[src/rtl/load_store_unit_if.sv]
// Data-memory bus between the load/store unit (master) and the memory (slave).
interface load_store_unit_if;
  logic        op_dmem_req;
  logic        op_dmem_we;
  logic [31:0] op_dmem_addr;
  logic [3:0]  op_dmem_wstrb;
  logic [31:0] op_dmem_wdata;
  logic        ip_dmem_ack;
  logic [31:0] ip_dmem_rdata;

  modport master (
    output op_dmem_req, op_dmem_we, op_dmem_addr, op_dmem_wstrb, op_dmem_wdata,
    input  ip_dmem_ack, ip_dmem_rdata
  );

  modport slave (
    input  op_dmem_req, op_dmem_we, op_dmem_addr, op_dmem_wstrb, op_dmem_wdata,
    output ip_dmem_ack, ip_dmem_rdata
  );
endinterface

[src/rtl/load_store_unit.sv]
// RV32I memory-stage load/store engine: word-aligned bus access with strobes, load extension, stall.
// Optional macro LSU_MISALIGN_TRAP_EN: misaligned halfword/word accesses end with op_bus_err, no bus cycle.
module load_store_unit #(
  parameter int TIMEOUT_CYCLES = 16
) (
  input  logic                     ip_clk,
  input  logic                     ip_rst_n,
  input  logic                     ip_mem_req,
  input  logic                     ip_mem_we,
  input  logic [2:0]               ip_funct3,
  input  logic [31:0]              ip_addr,
  input  logic [31:0]              ip_wdata,
  load_store_unit_if.master        dmem,
  output logic [31:0]              op_Read_Data,
  output logic                     op_done,
  output logic                     op_stall,
  output logic                     op_bus_err
);

  localparam logic [7:0] TMO_LAST = 8'(TIMEOUT_CYCLES - 1);

  typedef enum logic [1:0] {IDLE, REQ, DONE} state_t;

  state_t      state;
  logic [7:0]  tmo_cnt;
  logic [2:0]  funct3_q;
  logic [1:0]  lane_q;

  function automatic logic [31:0] fmt_load(input logic [31:0] rdata,
                                           input logic [2:0]  f3,
                                           input logic [1:0]  lane);
    logic signed [7:0]  b;
    logic signed [15:0] h;
    logic [31:0]        r;
    case (lane)
      2'd0:    b = rdata[7:0];
      2'd1:    b = rdata[15:8];
      2'd2:    b = rdata[23:16];
      default: b = rdata[31:24];
    endcase
    h = lane[1] ? rdata[31:16] : rdata[15:0];
    case (f3)
      3'b000:  r = 32'(b);
      3'b001:  r = 32'(h);
      3'b100:  r = {24'h0, b};
      3'b101:  r = {16'h0, h};
      default: r = rdata;
    endcase
    return r;
  endfunction

  function automatic logic [3:0] st_strb(input logic [2:0] f3, input logic [1:0] lane);
    case (f3)
      3'b000:  return 4'b0001 << lane;
      3'b001:  return lane[1] ? 4'b1100 : 4'b0011;
      default: return 4'b1111;
    endcase
  endfunction

  function automatic logic [31:0] st_data(input logic [2:0] f3, input logic [31:0] wdata);
    case (f3)
      3'b000:  return {4{wdata[7:0]}};
      3'b001:  return {2{wdata[15:0]}};
      default: return wdata;
    endcase
  endfunction

`ifdef LSU_MISALIGN_TRAP_EN
  // Byte accesses never trap; halfwords need addr[0]=0, everything else is a word access.
  function automatic logic misaligned(input logic we, input logic [2:0] f3, input logic [1:0] lane);
    logic is_byte;
    logic is_half;
    is_byte = (f3 == 3'b000) || (!we && f3 == 3'b100);
    is_half = (f3 == 3'b001) || (!we && f3 == 3'b101);
    if (is_byte)      return 1'b0;
    else if (is_half) return lane[0];
    else              return |lane;
  endfunction
`endif

  always_ff @(posedge ip_clk or negedge ip_rst_n) begin
    if (!ip_rst_n) begin
      state              <= IDLE;
      tmo_cnt            <= '0;
      funct3_q           <= '0;
      lane_q             <= '0;
      dmem.op_dmem_req   <= 1'b0;
      dmem.op_dmem_we    <= 1'b0;
      dmem.op_dmem_addr  <= '0;
      dmem.op_dmem_wstrb <= '0;
      dmem.op_dmem_wdata <= '0;
      op_Read_Data       <= '0;
      op_done            <= 1'b0;
      op_bus_err         <= 1'b0;
    end else begin
      op_done    <= 1'b0;
      op_bus_err <= 1'b0;
      case (state)
        IDLE: begin
          if (ip_mem_req) begin
            funct3_q           <= ip_funct3;
            lane_q             <= ip_addr[1:0];
            tmo_cnt            <= '0;
            dmem.op_dmem_we    <= ip_mem_we;
            dmem.op_dmem_addr  <= {ip_addr[31:2], 2'b00};
            dmem.op_dmem_wstrb <= ip_mem_we ? st_strb(ip_funct3, ip_addr[1:0]) : 4'b0000;
            dmem.op_dmem_wdata <= ip_mem_we ? st_data(ip_funct3, ip_wdata) : 32'h0;
`ifdef LSU_MISALIGN_TRAP_EN
            if (misaligned(ip_mem_we, ip_funct3, ip_addr[1:0])) begin
              state      <= DONE;
              op_done    <= 1'b1;
              op_bus_err <= 1'b1;
            end else begin
              state            <= REQ;
              dmem.op_dmem_req <= 1'b1;
            end
`else
            state            <= REQ;
            dmem.op_dmem_req <= 1'b1;
`endif
          end
        end
        REQ: begin
          // Ack takes priority over a timeout landing in the same cycle.
          if (dmem.ip_dmem_ack) begin
            state            <= DONE;
            dmem.op_dmem_req <= 1'b0;
            op_done          <= 1'b1;
            if (!dmem.op_dmem_we)
              op_Read_Data <= fmt_load(dmem.ip_dmem_rdata, funct3_q, lane_q);
          end else if (tmo_cnt == TMO_LAST) begin
            state            <= DONE;
            dmem.op_dmem_req <= 1'b0;
            op_done          <= 1'b1;
            op_bus_err       <= 1'b1;
            if (!dmem.op_dmem_we)
              op_Read_Data <= '0;
          end else begin
            tmo_cnt <= tmo_cnt + 8'd1;
          end
        end
        DONE:    state <= IDLE;
        default: state <= IDLE;
      endcase
    end
  end

  // Stall is combinational in IDLE so the request cycle itself freezes upstream.
  always_comb begin
    op_stall = 1'b0;
    case (state)
      IDLE:    op_stall = ip_mem_req & ip_rst_n;
      REQ:     op_stall = 1'b1;
      default: op_stall = 1'b0;
    endcase
  end

endmodule

[src/flat_wrapper.sv]
// flat-port wrapper written by rule: the top's interface ports become plain ports
module load_store_unit_flat 
#(
  parameter int TIMEOUT_CYCLES = 16
)
  (ip_clk, ip_rst_n, ip_mem_req, ip_mem_we, ip_funct3, ip_addr, ip_wdata, op_Read_Data, op_done, op_stall, op_bus_err, dmem_op_dmem_req, dmem_op_dmem_we, dmem_op_dmem_addr, dmem_op_dmem_wstrb, dmem_op_dmem_wdata, dmem_ip_dmem_ack, dmem_ip_dmem_rdata);
  load_store_unit_if dmem_i ();
  input  logic ip_clk;
  input  logic ip_rst_n;
  input  logic ip_mem_req;
  input  logic ip_mem_we;
  input  logic [2:0] ip_funct3;
  input  logic [31:0] ip_addr;
  input  logic [31:0] ip_wdata;
  output logic [31:0] op_Read_Data;
  output logic op_done;
  output logic op_stall;
  output logic op_bus_err;
  output wire logic [$bits(dmem_i.op_dmem_req)-1:0] dmem_op_dmem_req;
  output wire logic [$bits(dmem_i.op_dmem_we)-1:0] dmem_op_dmem_we;
  output wire logic [$bits(dmem_i.op_dmem_addr)-1:0] dmem_op_dmem_addr;
  output wire logic [$bits(dmem_i.op_dmem_wstrb)-1:0] dmem_op_dmem_wstrb;
  output wire logic [$bits(dmem_i.op_dmem_wdata)-1:0] dmem_op_dmem_wdata;
  input wire logic [$bits(dmem_i.ip_dmem_ack)-1:0] dmem_ip_dmem_ack;
  input wire logic [$bits(dmem_i.ip_dmem_rdata)-1:0] dmem_ip_dmem_rdata;
  assign dmem_op_dmem_req = dmem_i.op_dmem_req;
  assign dmem_op_dmem_we = dmem_i.op_dmem_we;
  assign dmem_op_dmem_addr = dmem_i.op_dmem_addr;
  assign dmem_op_dmem_wstrb = dmem_i.op_dmem_wstrb;
  assign dmem_op_dmem_wdata = dmem_i.op_dmem_wdata;
  assign dmem_i.ip_dmem_ack = dmem_ip_dmem_ack;
  assign dmem_i.ip_dmem_rdata = dmem_ip_dmem_rdata;
  load_store_unit #(.TIMEOUT_CYCLES(TIMEOUT_CYCLES)) u_core (.ip_clk(ip_clk), .ip_rst_n(ip_rst_n), .ip_mem_req(ip_mem_req), .ip_mem_we(ip_mem_we), .ip_funct3(ip_funct3), .ip_addr(ip_addr), .ip_wdata(ip_wdata), .dmem(dmem_i), .op_Read_Data(op_Read_Data), .op_done(op_done), .op_stall(op_stall), .op_bus_err(op_bus_err));
endmodule
[config.mk]
export PLATFORM = asap7
export DESIGN_NAME = load_store_unit_flat
export DESIGN_NICKNAME = d
export VERILOG_FILES = /design/src/rtl/load_store_unit_if.sv /design/src/rtl/load_store_unit.sv /design/src/flat_wrapper.sv
export SDC_FILE = /design/constraint.sdc
export NUM_CORES = 1
export LEC_CHECK = 0
export ABC_AREA = 1
export BUFFER_PORTS_ARGS = -buffer_cell BUFx4_ASAP7_75t_R
export CORE_ASPECT_RATIO = 1.25
export CORE_UTILIZATION = 49
export CORNER = WC
export CTS_CLUSTER_DIAMETER = 8
export DETAILED_ROUTE_END_ITERATION = 6
export GPL_TIMING_DRIVEN = 0
export MAX_ROUTING_LAYER = M5
export PLACE_DENSITY = 0.82
export SKIP_LAST_GASP = 1
export SYNTH_ARGS = -nofsm -noshare
export SYNTH_HDL_FRONTEND = slang
export SYNTH_SLANG_ARGS = --single-unit
export TNS_END_PERCENT = 20
[constraint.sdc]
# times in ps, capacitances in fF
create_clock -name ip_clk -period 420 [get_ports ip_clk]
set_input_delay 42 -clock ip_clk [delete_from_list [all_inputs] [get_ports ip_clk]]
set_output_delay 42 -clock ip_clk [all_outputs]
set_load 1 [all_outputs]
==> results.yml, run 1 <==
run_status:
  status: "complete, but fails checks"
  violations: "negative setup slack"
detailed_routing:
  routed-wl-m4_um: 266
  routed-via-count: 8431
  topRoutingLayerUsed: "M5"
  routed_wl_um: 2610
  drtAntennaViolNets: 0
  wl_m2_um: 829
  avgViaCountPerCell: 6.29
  drc: 0
  first_pass_iters: 4
  m3_length_um: 1410
  first_iter_violations: 139
  drt-wirelength-per-cell_um: 1.95
placement:
  place_ws_ps: -45.1
  port_buffers: 206
  hpwlAfterDp_um: 1880
  placed_area_um2: 128
  gp_congestion: 0.621
final_layout:
  antenna_cells: 0
  final_nets: 1316
  syn2layout_area_growth_pct: 48.4
  final_cell_area_um2: 145
  drive_gt1_frac: 0.409
  post-route-util: 0.735
sta:
  worstMarginPinSlew_ps: 175
  relSlewSlack: 0.454
  period_needed_ps: 426
  setup-tns-final_ps: -33.2
  grt_setup_unrepaired: "yes"
  period_share: 1.01
  drv_slew: 0
  setup_viol: 10
  timing.final.ws_setup_ps: -6.11
  final.setup_skew_ps: 7.75
  hold_ws_ps: 5.54
  hold_viol: 0
  fmax_ghz: 2.35
cts:
  clkTransAtPathRegs_ps: 22
  cts_buffers: 17
  cts.sinks: 117
  htreeDepth: 4
  insertion_delay_ps: 123
  cts_max_path_buffers: 2
  cts_tree: "built"
  clock-root-buffer: "BUFx4"
run:
  cap_violations: 0
setup_path:
  start_kind: "register"
  path_class: "reg -> reg"
  cp.arrival_ps: 512
  cp_max_fo: 8
  required_ps: 506
  cp-end-kind: "register"
synth:
  ys_seq_area_frac: 0.455
  ys.warnings.count: 1
  yosys-top-cells-area: "DFFASRHQNx1 45%, OAI21x1 11%, AO21x1 7.0%, NOR2x1 6.6%, INVx1 6.0%"
  post-synth-top-count-cell: "INVx1"
  syn_inst: 723
  avgSynthCellArea_um2: 0.135
  synth_area_um2: 97.6
  yosys.area.top_type: "DFFASRHQNx1"
  async_flop_share: 1.00
  synth_top_area_share: 0.455
  synth_ff_type: "DFFASRHQNx1"
  synth_top_cells_by_count: "134 x INVx1, 117 x DFFASRHQNx1, 88 x OAI21x1"
  synth-seq-cells: 117
  synth_cell_types: 29
worst_hold_path:
  hold_class: "in -> reg"
floorplanning:
  die_y_um: 17.8
  rows: 58
  floorplan.initialDensity: 0.495
  dieArea_um2: 260
  core-area_um2: 197
  io_pins: 209
  die_w_um: 14.6
global_route:
  grt_pass1_wl_um: 4050
  grt_overflow: 0
  grt_max_degree: 49
  grt_use_total: 0.160
  grt_pass1_vias: 8170
power_and_ir_drop:
  p_seq_frac: 0.293
  clock_power_share: 0.194
  internal-power_w: 0.000907
  p_leak_nw: 1580
  p_comb_frac: 0.513
  irDropWorstVdd_mv: 3.45
  p_per_area_mw_per_mm2: 10100
  switching_power_w: 0.000552
  switching_share: 0.378
## kinds of logic (layout without fill, tap and decap cells)
kind of cell | count (synthesis) | after routing | synth area share
AND/OR/NAND/NOR | 193 | 193 | 0.188
buffers and inverters | 185 | 570 | 0.102
AO/OA/AOI/OAI | 222 | 222 | 0.247
other | 2 | 119 | 0.000897
XOR/XNOR | 4 | 4 | 0.00658
flip-flops | 117 | 117 | 0.455
## per-stage QoR
stage,total power (W),std cells
after floorplan,0.000887,840
after global placement,0.00113,1162
after detailed placement,0.00114,1164
after CTS,0.00144,1328
after global routing,0.00151,1341
final,0.00146,1341
## final timing paths
path	slack, ps	to	startpoint	cells after the start
worst max-delay path	-6	u_core.op_Read_Data[19]$_DFFE_PN0P_	u_core.lane_q[1]$_DFFE_PN0P_	7
worst min-delay path	6	u_core.op_Read_Data[18]$_DFFE_PN0P_	dmem_ip_dmem_rdata[18]	4
worst max register to register	-6	u_core.op_Read_Data[19]$_DFFE_PN0P_	u_core.lane_q[1]$_DFFE_PN0P_	7
worst min register to register	82	u_core.op_Read_Data[8]$_DFFE_PN0P_	u_core.op_Read_Data[8]$_DFFE_PN0P_	1
max in group asynchronous	310	u_core.dmem.op_dmem_addr[11]$_DFFE_PN0P_	ip_rst_n	5
min in group asynchronous	21	u_core.op_Read_Data[22]$_DFFE_PN0P_	ip_rst_n	5
## layout by cell type, fill, tap and decap left out, types with 12 or more instances in the layout
cell	netlist	routed
BUFx4	0	206
BUFx2	42	182
INVx1	134	131
DFFASRHQNx1	117	117
TIEHIx1	1	117
OAI21x1	88	88
AO21x1	78	78
NOR2x1	74	71
AND2x2	36	36
NAND2x1	26	25
AND3x1	21	21
AO22x1	20	20
NOR3x1	18	17
BUFx10	0	17
OR3x1	12	12
OA21x2	12	12
## cell type report
class,instances,area (µm²)
inverters,137,6.18
clock inverters,14,2.06
plain buffers,48,3.95
repair buffers,353,32.6
well taps,116,3.38
clock buffers,18,3.57
fillers,928,52.3
flip-flops and latches,117,44.4
tie cells,119,5.21
multi-input cells,419,43.5
## metal layers
metal	up-vias	global-route usage
M1	3173	-
M2	4518	0.246
M3	618	0.274
M4	122	0.0389
M5	0	0.0379
M6	0	-
M7	-	-
## registers in the layout, indices dropped and copies added (netlist names)
signal                     count
u_core.state                   2
u_core.funct3_q                3
u_core.dmem.op_dmem_addr      30
u_core.op_done                 1
u_core.dmem.op_dmem_req        1
u_core.dmem.op_dmem_wdata     32
u_core.dmem.op_dmem_we         1
u_core.tmo_cnt                 8
u_core.lane_q                  2
u_core.dmem.op_dmem_wstrb      4
u_core.op_bus_err              1
u_core.op_Read_Data           32
## critical path: stages (launching register included)
cell and delay [ps]:
DFFASRHQNx1 92, BUFx6f 42, XOR2x2 61, OAI21x1 24
AOI21x1 48, BUFx2 68, NOR3x1 31, OAI21x1 21
## power groups by stage
stage               combinational [W]  clock (W)  sequential (W)
detailed placement           0.000703          0        0.000433
CTS                          0.000730   0.000285        0.000428
floorplan                    0.000461          0        0.000426
global placement             0.000694          0        0.000432
global route                 0.000783   0.000296        0.000434
finish                       0.000749   0.000284        0.000428
## timing repair
item | in CTS | in global routing
cloned | 0 | 1
setup endpoints to repair | 32 | 38
hold buffers | 123 | 2
pin swaps | 3 | 1
setup buffers | 9 | 10
resized for setup | 5 | 6
hold endpoints to repair | 119 | 2
Power figures use the tool's default switching activity.
==> run 2: changes to the inputs <==
Settings changed: CTS_BUF_LIST set to BUFx16f_ASAP7_75t_R.
Clock period 420 ps to 360 ps, I/O delays scaled along.
==> results.yml, run 2 (same netlist as run 1, synthesis figures left out) <==
floorplanning:
  io_pins: 209
  rows: 58
  die_y_um: 17.8
  floorplan.initialDensity: 0.495
  die_w_um: 14.6
  core-area_um2: 197
  dieArea_um2: 260
final_layout:
  final_nets: 1242
  fill_cells: 979
  top_regs: "u_core.dmem.op_dmem_wdata (32), u_core.op_Read_Data (32), u_core.dmem.op_dmem_addr (30)"
  antenna_cells: 0
  layout_common_cells: "205 x BUFx4, 129 x INVx1, 117 x DFFASRHQNx1, 117 x TIEHIx1, 95 x BUFx2"
  drive_gt1_frac: 0.375
  post-route-util: 0.722
  final_common_cell: "BUFx4"
  syn2layout_area_growth_pct: 45.8
power_and_ir_drop:
  p_leak_nw: 1590
  p_seq_frac: 0.277
  irDropWorstVdd_mv: 4.51
  p_per_area_mw_per_mm2: 12700
  p_comb_frac: 0.480
  switching_power_w: 0.000657
  switching_share: 0.363
  clock_power_share: 0.243
  internal-power_w: 0.00115
sta:
  worstMarginPinSlew_ps: 124
  final.setup_skew_ps: 6.35
  period_share: 1.08
  fmax_ghz: 2.56
  drv_slew: 0
  grt_setup_unrepaired: "yes"
  setup_viol: 52
  relSlewSlack: 0.611
  hold_viol: 0
  timing.final.ws_setup_ps: -30.6
  setup-tns-final_ps: -872
  period_needed_ps: 391
cts:
  cts_tree: "built"
  cts_buffers: 17
  cts_max_path_buffers: 2
  insertion_delay_ps: 82
  htreeDepth: 4
  clock-root-buffer: "BUFx16f"
  clkTransAtPathRegs_ps: 16
  cts.sinks: 117
setup_path:
  cp-end-kind: "register"
  path_class: "reg -> reg"
  r2r_slack_ps: -31
  cp.arrival_ps: 434
  cp_max_fo: 6
  start_kind: "register"
  required_ps: 403
placement:
  port_buffers: 206
  hpwlAfterDp_um: 1860
  gp_congestion: 0.630
global_route:
  grt_overflow: 0
  grt_pass1_vias: 7782
  grt_pass1_wl_um: 3910
  grt_use_total: 0.155
  grt_max_degree: 45
run_status:
  violations: "negative setup slack"
  status: "complete, but fails checks"
detailed_routing:
  first_pass_iters: 6
  drt-wirelength-per-cell_um: 1.93
  first_iter_violations: 106
  drtAntennaViolNets: 0
  routed_wl_um: 2440
  routed-via-count: 7922
  avgViaCountPerCell: 6.25
  drc: 0
worst_hold_path:
  hold_class: "in -> reg"
run:
  cap_violations: 0
run 2: area by class of cell:
| type | instances | area, µm² | area share |
|---|---|---|---|
| flip-flops and latches | 117 | 44.4 | 0.312 |
| multi-input cells | 419 | 43.6 | 0.307 |
| repair buffers | 279 | 27.5 | 0.193 |
| inverters | 137 | 6.24 | 0.0439 |
| clock buffers | 17 | 5.45 | 0.0383 |
| tie cells | 119 | 5.21 | 0.0366 |
| plain buffers | 48 | 4.20 | 0.0295 |
| well taps | 116 | 3.38 | 0.0238 |
| clock inverters | 15 | 2.32 | 0.0163 |
run 2: path summary, 6_finish.rpt:
path / from / to / cells past startpoint
min: ip_addr[0] / u_core.lane_q[0]$_DFFE_PN0P_ / 2
max: u_core.lane_q[1]$_DFFE_PN0P_ / u_core.op_Read_Data[21]$_DFFE_PN0P_ / 8
max in group asynchronous: ip_rst_n / u_core.dmem.op_dmem_wdata[10]$_DFFE_PN0P_ / 3
min reg2reg: u_core.op_Read_Data[1]$_DFFE_PN0P_ / u_core.op_Read_Data[1]$_DFFE_PN0P_ / 1
max reg2reg: u_core.lane_q[1]$_DFFE_PN0P_ / u_core.op_Read_Data[21]$_DFFE_PN0P_ / 8
min in group asynchronous: ip_rst_n / u_core.dmem.op_dmem_addr[9]$_DFFE_PN0P_ / 3
run 2: per-layer routing:
metal | routed length, µm | up-vias | GRT usage
M6 | 0 | 0 | -
M3 | 1280 | 551 | 0.257
M5 | 101 | 0 | 0.0358
M7 | 0 | - | -
M4 | 266 | 127 | 0.0432
M1 | - | 3026 | -
M2 | 795 | 4218 | 0.242
run 2: worst max-delay path, cell delays in order, from the launching register on:
cell	delay, ps
DFFASRHQNx1	98
BUFx6f	43
XOR2x2	56
OAI21x1	22
AOI21x1	22
BUFx6f	35
BUFx6f	33
NOR3x1	21
OAI21x1	21
run 2: power groups by stage:
stage                     Clock, W  Combinational, W  Sequential (W)
final                     0.000440          0.000868        0.000500
after global routing      0.000454          0.000913        0.000506
after CTS                 0.000441          0.000868        0.000500
after detailed placement         0          0.000819        0.000505
after global placement           0          0.000810        0.000504
after floorplan                  0          0.000538        0.000496
run 2: what timing repair did:
action | CTS | global route
pin swaps | 10 | 0
setup buffers | 26 | 0
endpoints found under the setup margin | 80 | 113
hold buffers | 40 | 0
hold endpoints to repair | 78 | 0
cloned | 5 | 0
run 2: per-stage QoR:
| step | hold slack [ps] | total power (W) | instance area (µm²) | setup WS (ps) | cells |
|---|---|---|---|---|---|
| finish | 2.96 | 0.00181 | 142 | -30.6 | 1267 |
| CTS | 0.659 | 0.00181 | 142 | -27.0 | 1267 |
| detailed placement | 65.4 | 0.00132 | 128 | -93.4 | 1164 |
| global placement | 82.2 | 0.00131 | 127 | -91.8 | 1162 |
| floorplan | 7.75 | 0.00103 | 103 | -55.7 | 840 |
| global route | 0.0828 | 0.00187 | 142 | -41.2 | 1267 |
==> run 3: changes to the inputs <==
Settings changed: SETUP_SLACK_MARGIN set to 2.0.
==> results.yml, run 3 (same netlist as run 1, synthesis figures left out) <==
power_and_ir_drop:
  irDropWorstVdd_mv: 4.52
  p_leak_nw: 1590
  power_w: 0.00181
  p_per_area_mw_per_mm2: 12700
setup_path:
  start_kind: "register"
  cp_max_fo: 6
  r2r_slack_ps: -30
  cp.arrival_ps: 434
  reg2reg_to: "u_core.op_Read_Data[20]$_DFFE_PN0P_"
  r2r_start: "u_core.lane_q[1]$_DFFE_PN0P_"
  cp-end-kind: "register"
  required_ps: 404
  worst_r2r_path_depth: 8
  path_class: "reg -> reg"
floorplanning:
  io_pins: 209
  core-area_um2: 197
  dieArea_um2: 260
  floorplan.initialDensity: 0.495
  rows: 58
  die_w_um: 14.6
  die_y_um: 17.8
worst_hold_path:
  whs_path_depth: 2
  hp-start: "ip_addr[0]"
  hold_class: "in -> reg"
  hold_end: "u_core.lane_q[0]$_DFFE_PN0P_"
final_layout:
  post-route-util: 0.723
  final_common_cell: "BUFx4"
  fill_cells: 978
  drive_gt1_frac: 0.376
  syn2layout_area_growth_pct: 45.9
  final_nets: 1242
  layout_common_cells: "205 x BUFx4, 129 x INVx1, 117 x DFFASRHQNx1, 117 x TIEHIx1, 95 x BUFx2"
  antenna_cells: 0
  top_regs: "u_core.dmem.op_dmem_wdata (32), u_core.op_Read_Data (32), u_core.dmem.op_dmem_addr (30)"
placement:
  port_buffers: 206
  hpwlAfterDp_um: 1860
  gp_congestion: 0.630
cts:
  htreeDepth: 4
  insertion_delay_ps: 82
  cts_tree: "built"
  clkTransAtPathRegs_ps: 16
  clock-root-buffer: "BUFx16f"
  cts_max_path_buffers: 2
  cts_buffers: 17
  cts.sinks: 117
run_status:
  violations: "negative setup slack"
  status: "complete, but fails checks"
sta:
  final.setup_skew_ps: 6.71
  period_share: 1.08
  hold_ws_ps: 3.20
  setup_viol: 38
  timing.final.ws_setup_ps: -29.9
  grt_setup_unrepaired: "yes"
  hold_viol: 0
  fmax_ghz: 2.57
  worstMarginPinSlew_ps: 122
  drv_slew: 0
  relSlewSlack: 0.619
  period_needed_ps: 390
global_route:
  use_m4: 0.0432
  top_usage_layer: "M3"
  grt_pass1_wl_um: 3910
  m2_usage: 0.242
  grt_pass1_vias: 7782
  grt_max_degree: 45
  grt_overflow: 0
  grt_util_m3: 0.257
  grt_use_total: 0.155
detailed_routing:
  first_pass_iters: 4
  routed-via-count: 7868
  drc: 0
  drtAntennaViolNets: 0
  drt-wirelength-per-cell_um: 1.93
  first_iter_violations: 93
  routed_wl_um: 2450
  avgViaCountPerCell: 6.21
run:
  cap_violations: 0
run 3: per-layer routing:
metal / up-vias / routed length (µm)
M1: 3026 / -
M2: 4209 / 801
M3: 507 / 1290
M4: 126 / 256
M5: 0 / 100
M6: 0 / 0
M7: - / 0
run 3: power by group:
group	internal [W]	leakage (nW)	switching [W]	total, W
registers	0.000434	257	0.0000656	0.000500
logic	0.000445	1190	0.000423	0.000870
clock network	0.000272	145	0.000167	0.000439
run 3: critical path: stages (launching register included):
cell and delay, ps:
DFFASRHQNx1 98, BUFx6f 43, XOR2x2 56, OAI21x1 22, AOI21x1 22, BUFx6f 35
BUFx6f 33, NOR3x1 21, OAI21x1 21
run 3: per-stage QoR:
| step | worst slack (ps) | TNS, ps | cells | cell area, µm² |
|---|---|---|---|---|
| 6_report | -29.9 | -809 | 1267 | 142 |
| 5_1_grt | -41.2 | -1388 | 1267 | 142 |
| 4_1_cts | -27.0 | -1172 | 1267 | 142 |
| 3_5_place_dp | -93.4 | -3450 | 1164 | 128 |
| 3_3_place_gp | -91.8 | -3412 | 1162 | 127 |
| 2_1_floorplan | -55.7 | -1457 | 840 | 103 |
run 3: final cells by class:
cell class / instances / area, µm² / share of cell area
plain buffers: 48 / 4.29 / 0.0301
clock buffers: 17 / 5.45 / 0.0383
tie cells: 119 / 5.21 / 0.0366
multi-input cells: 419 / 43.6 / 0.306
flip-flops and latches: 117 / 44.4 / 0.311
clock inverters: 15 / 2.32 / 0.0163
inverters: 137 / 6.27 / 0.0440
well taps: 116 / 3.38 / 0.0238
repair buffers: 279 / 27.5 / 0.193
run 3: repair_timing:
item                       in CTS  in global routing
pin swaps                      10                  1
setup endpoints to repair      93                115
hold endpoints to repair       78                  0
cloned                          5                  0
setup buffers                  26                  0
hold buffers                   40                  0
run 3: worst max-delay path by stage:
stage | from | endpoint | slack [ps] | cells past startpoint
after CTS | u_core.lane_q[1]$_DFFE_PN0P_ | u_core.op_Read_Data[17]$_DFFE_PN0P_ | -27 | 8
final | u_core.lane_q[1]$_DFFE_PN0P_ | u_core.op_Read_Data[20]$_DFFE_PN0P_ | -30 | 8
after detailed placement | u_core.tmo_cnt[0]$_DFFE_PN0P_ | u_core.op_Read_Data[2]$_DFFE_PN0P_ | -93 | 7
after floorplan | u_core.lane_q[1]$_DFFE_PN0P_ | u_core.op_Read_Data[17]$_DFFE_PN0P_ | -56 | 7
after global placement | u_core.lane_q[0]$_DFFE_PN0P_ | u_core.op_Read_Data[18]$_DFFE_PN0P_ | -92 | 6
after global routing | u_core.lane_q[1]$_DFFE_PN0P_ | u_core.op_Read_Data[18]$_DFFE_PN0P_ | -41 | 8
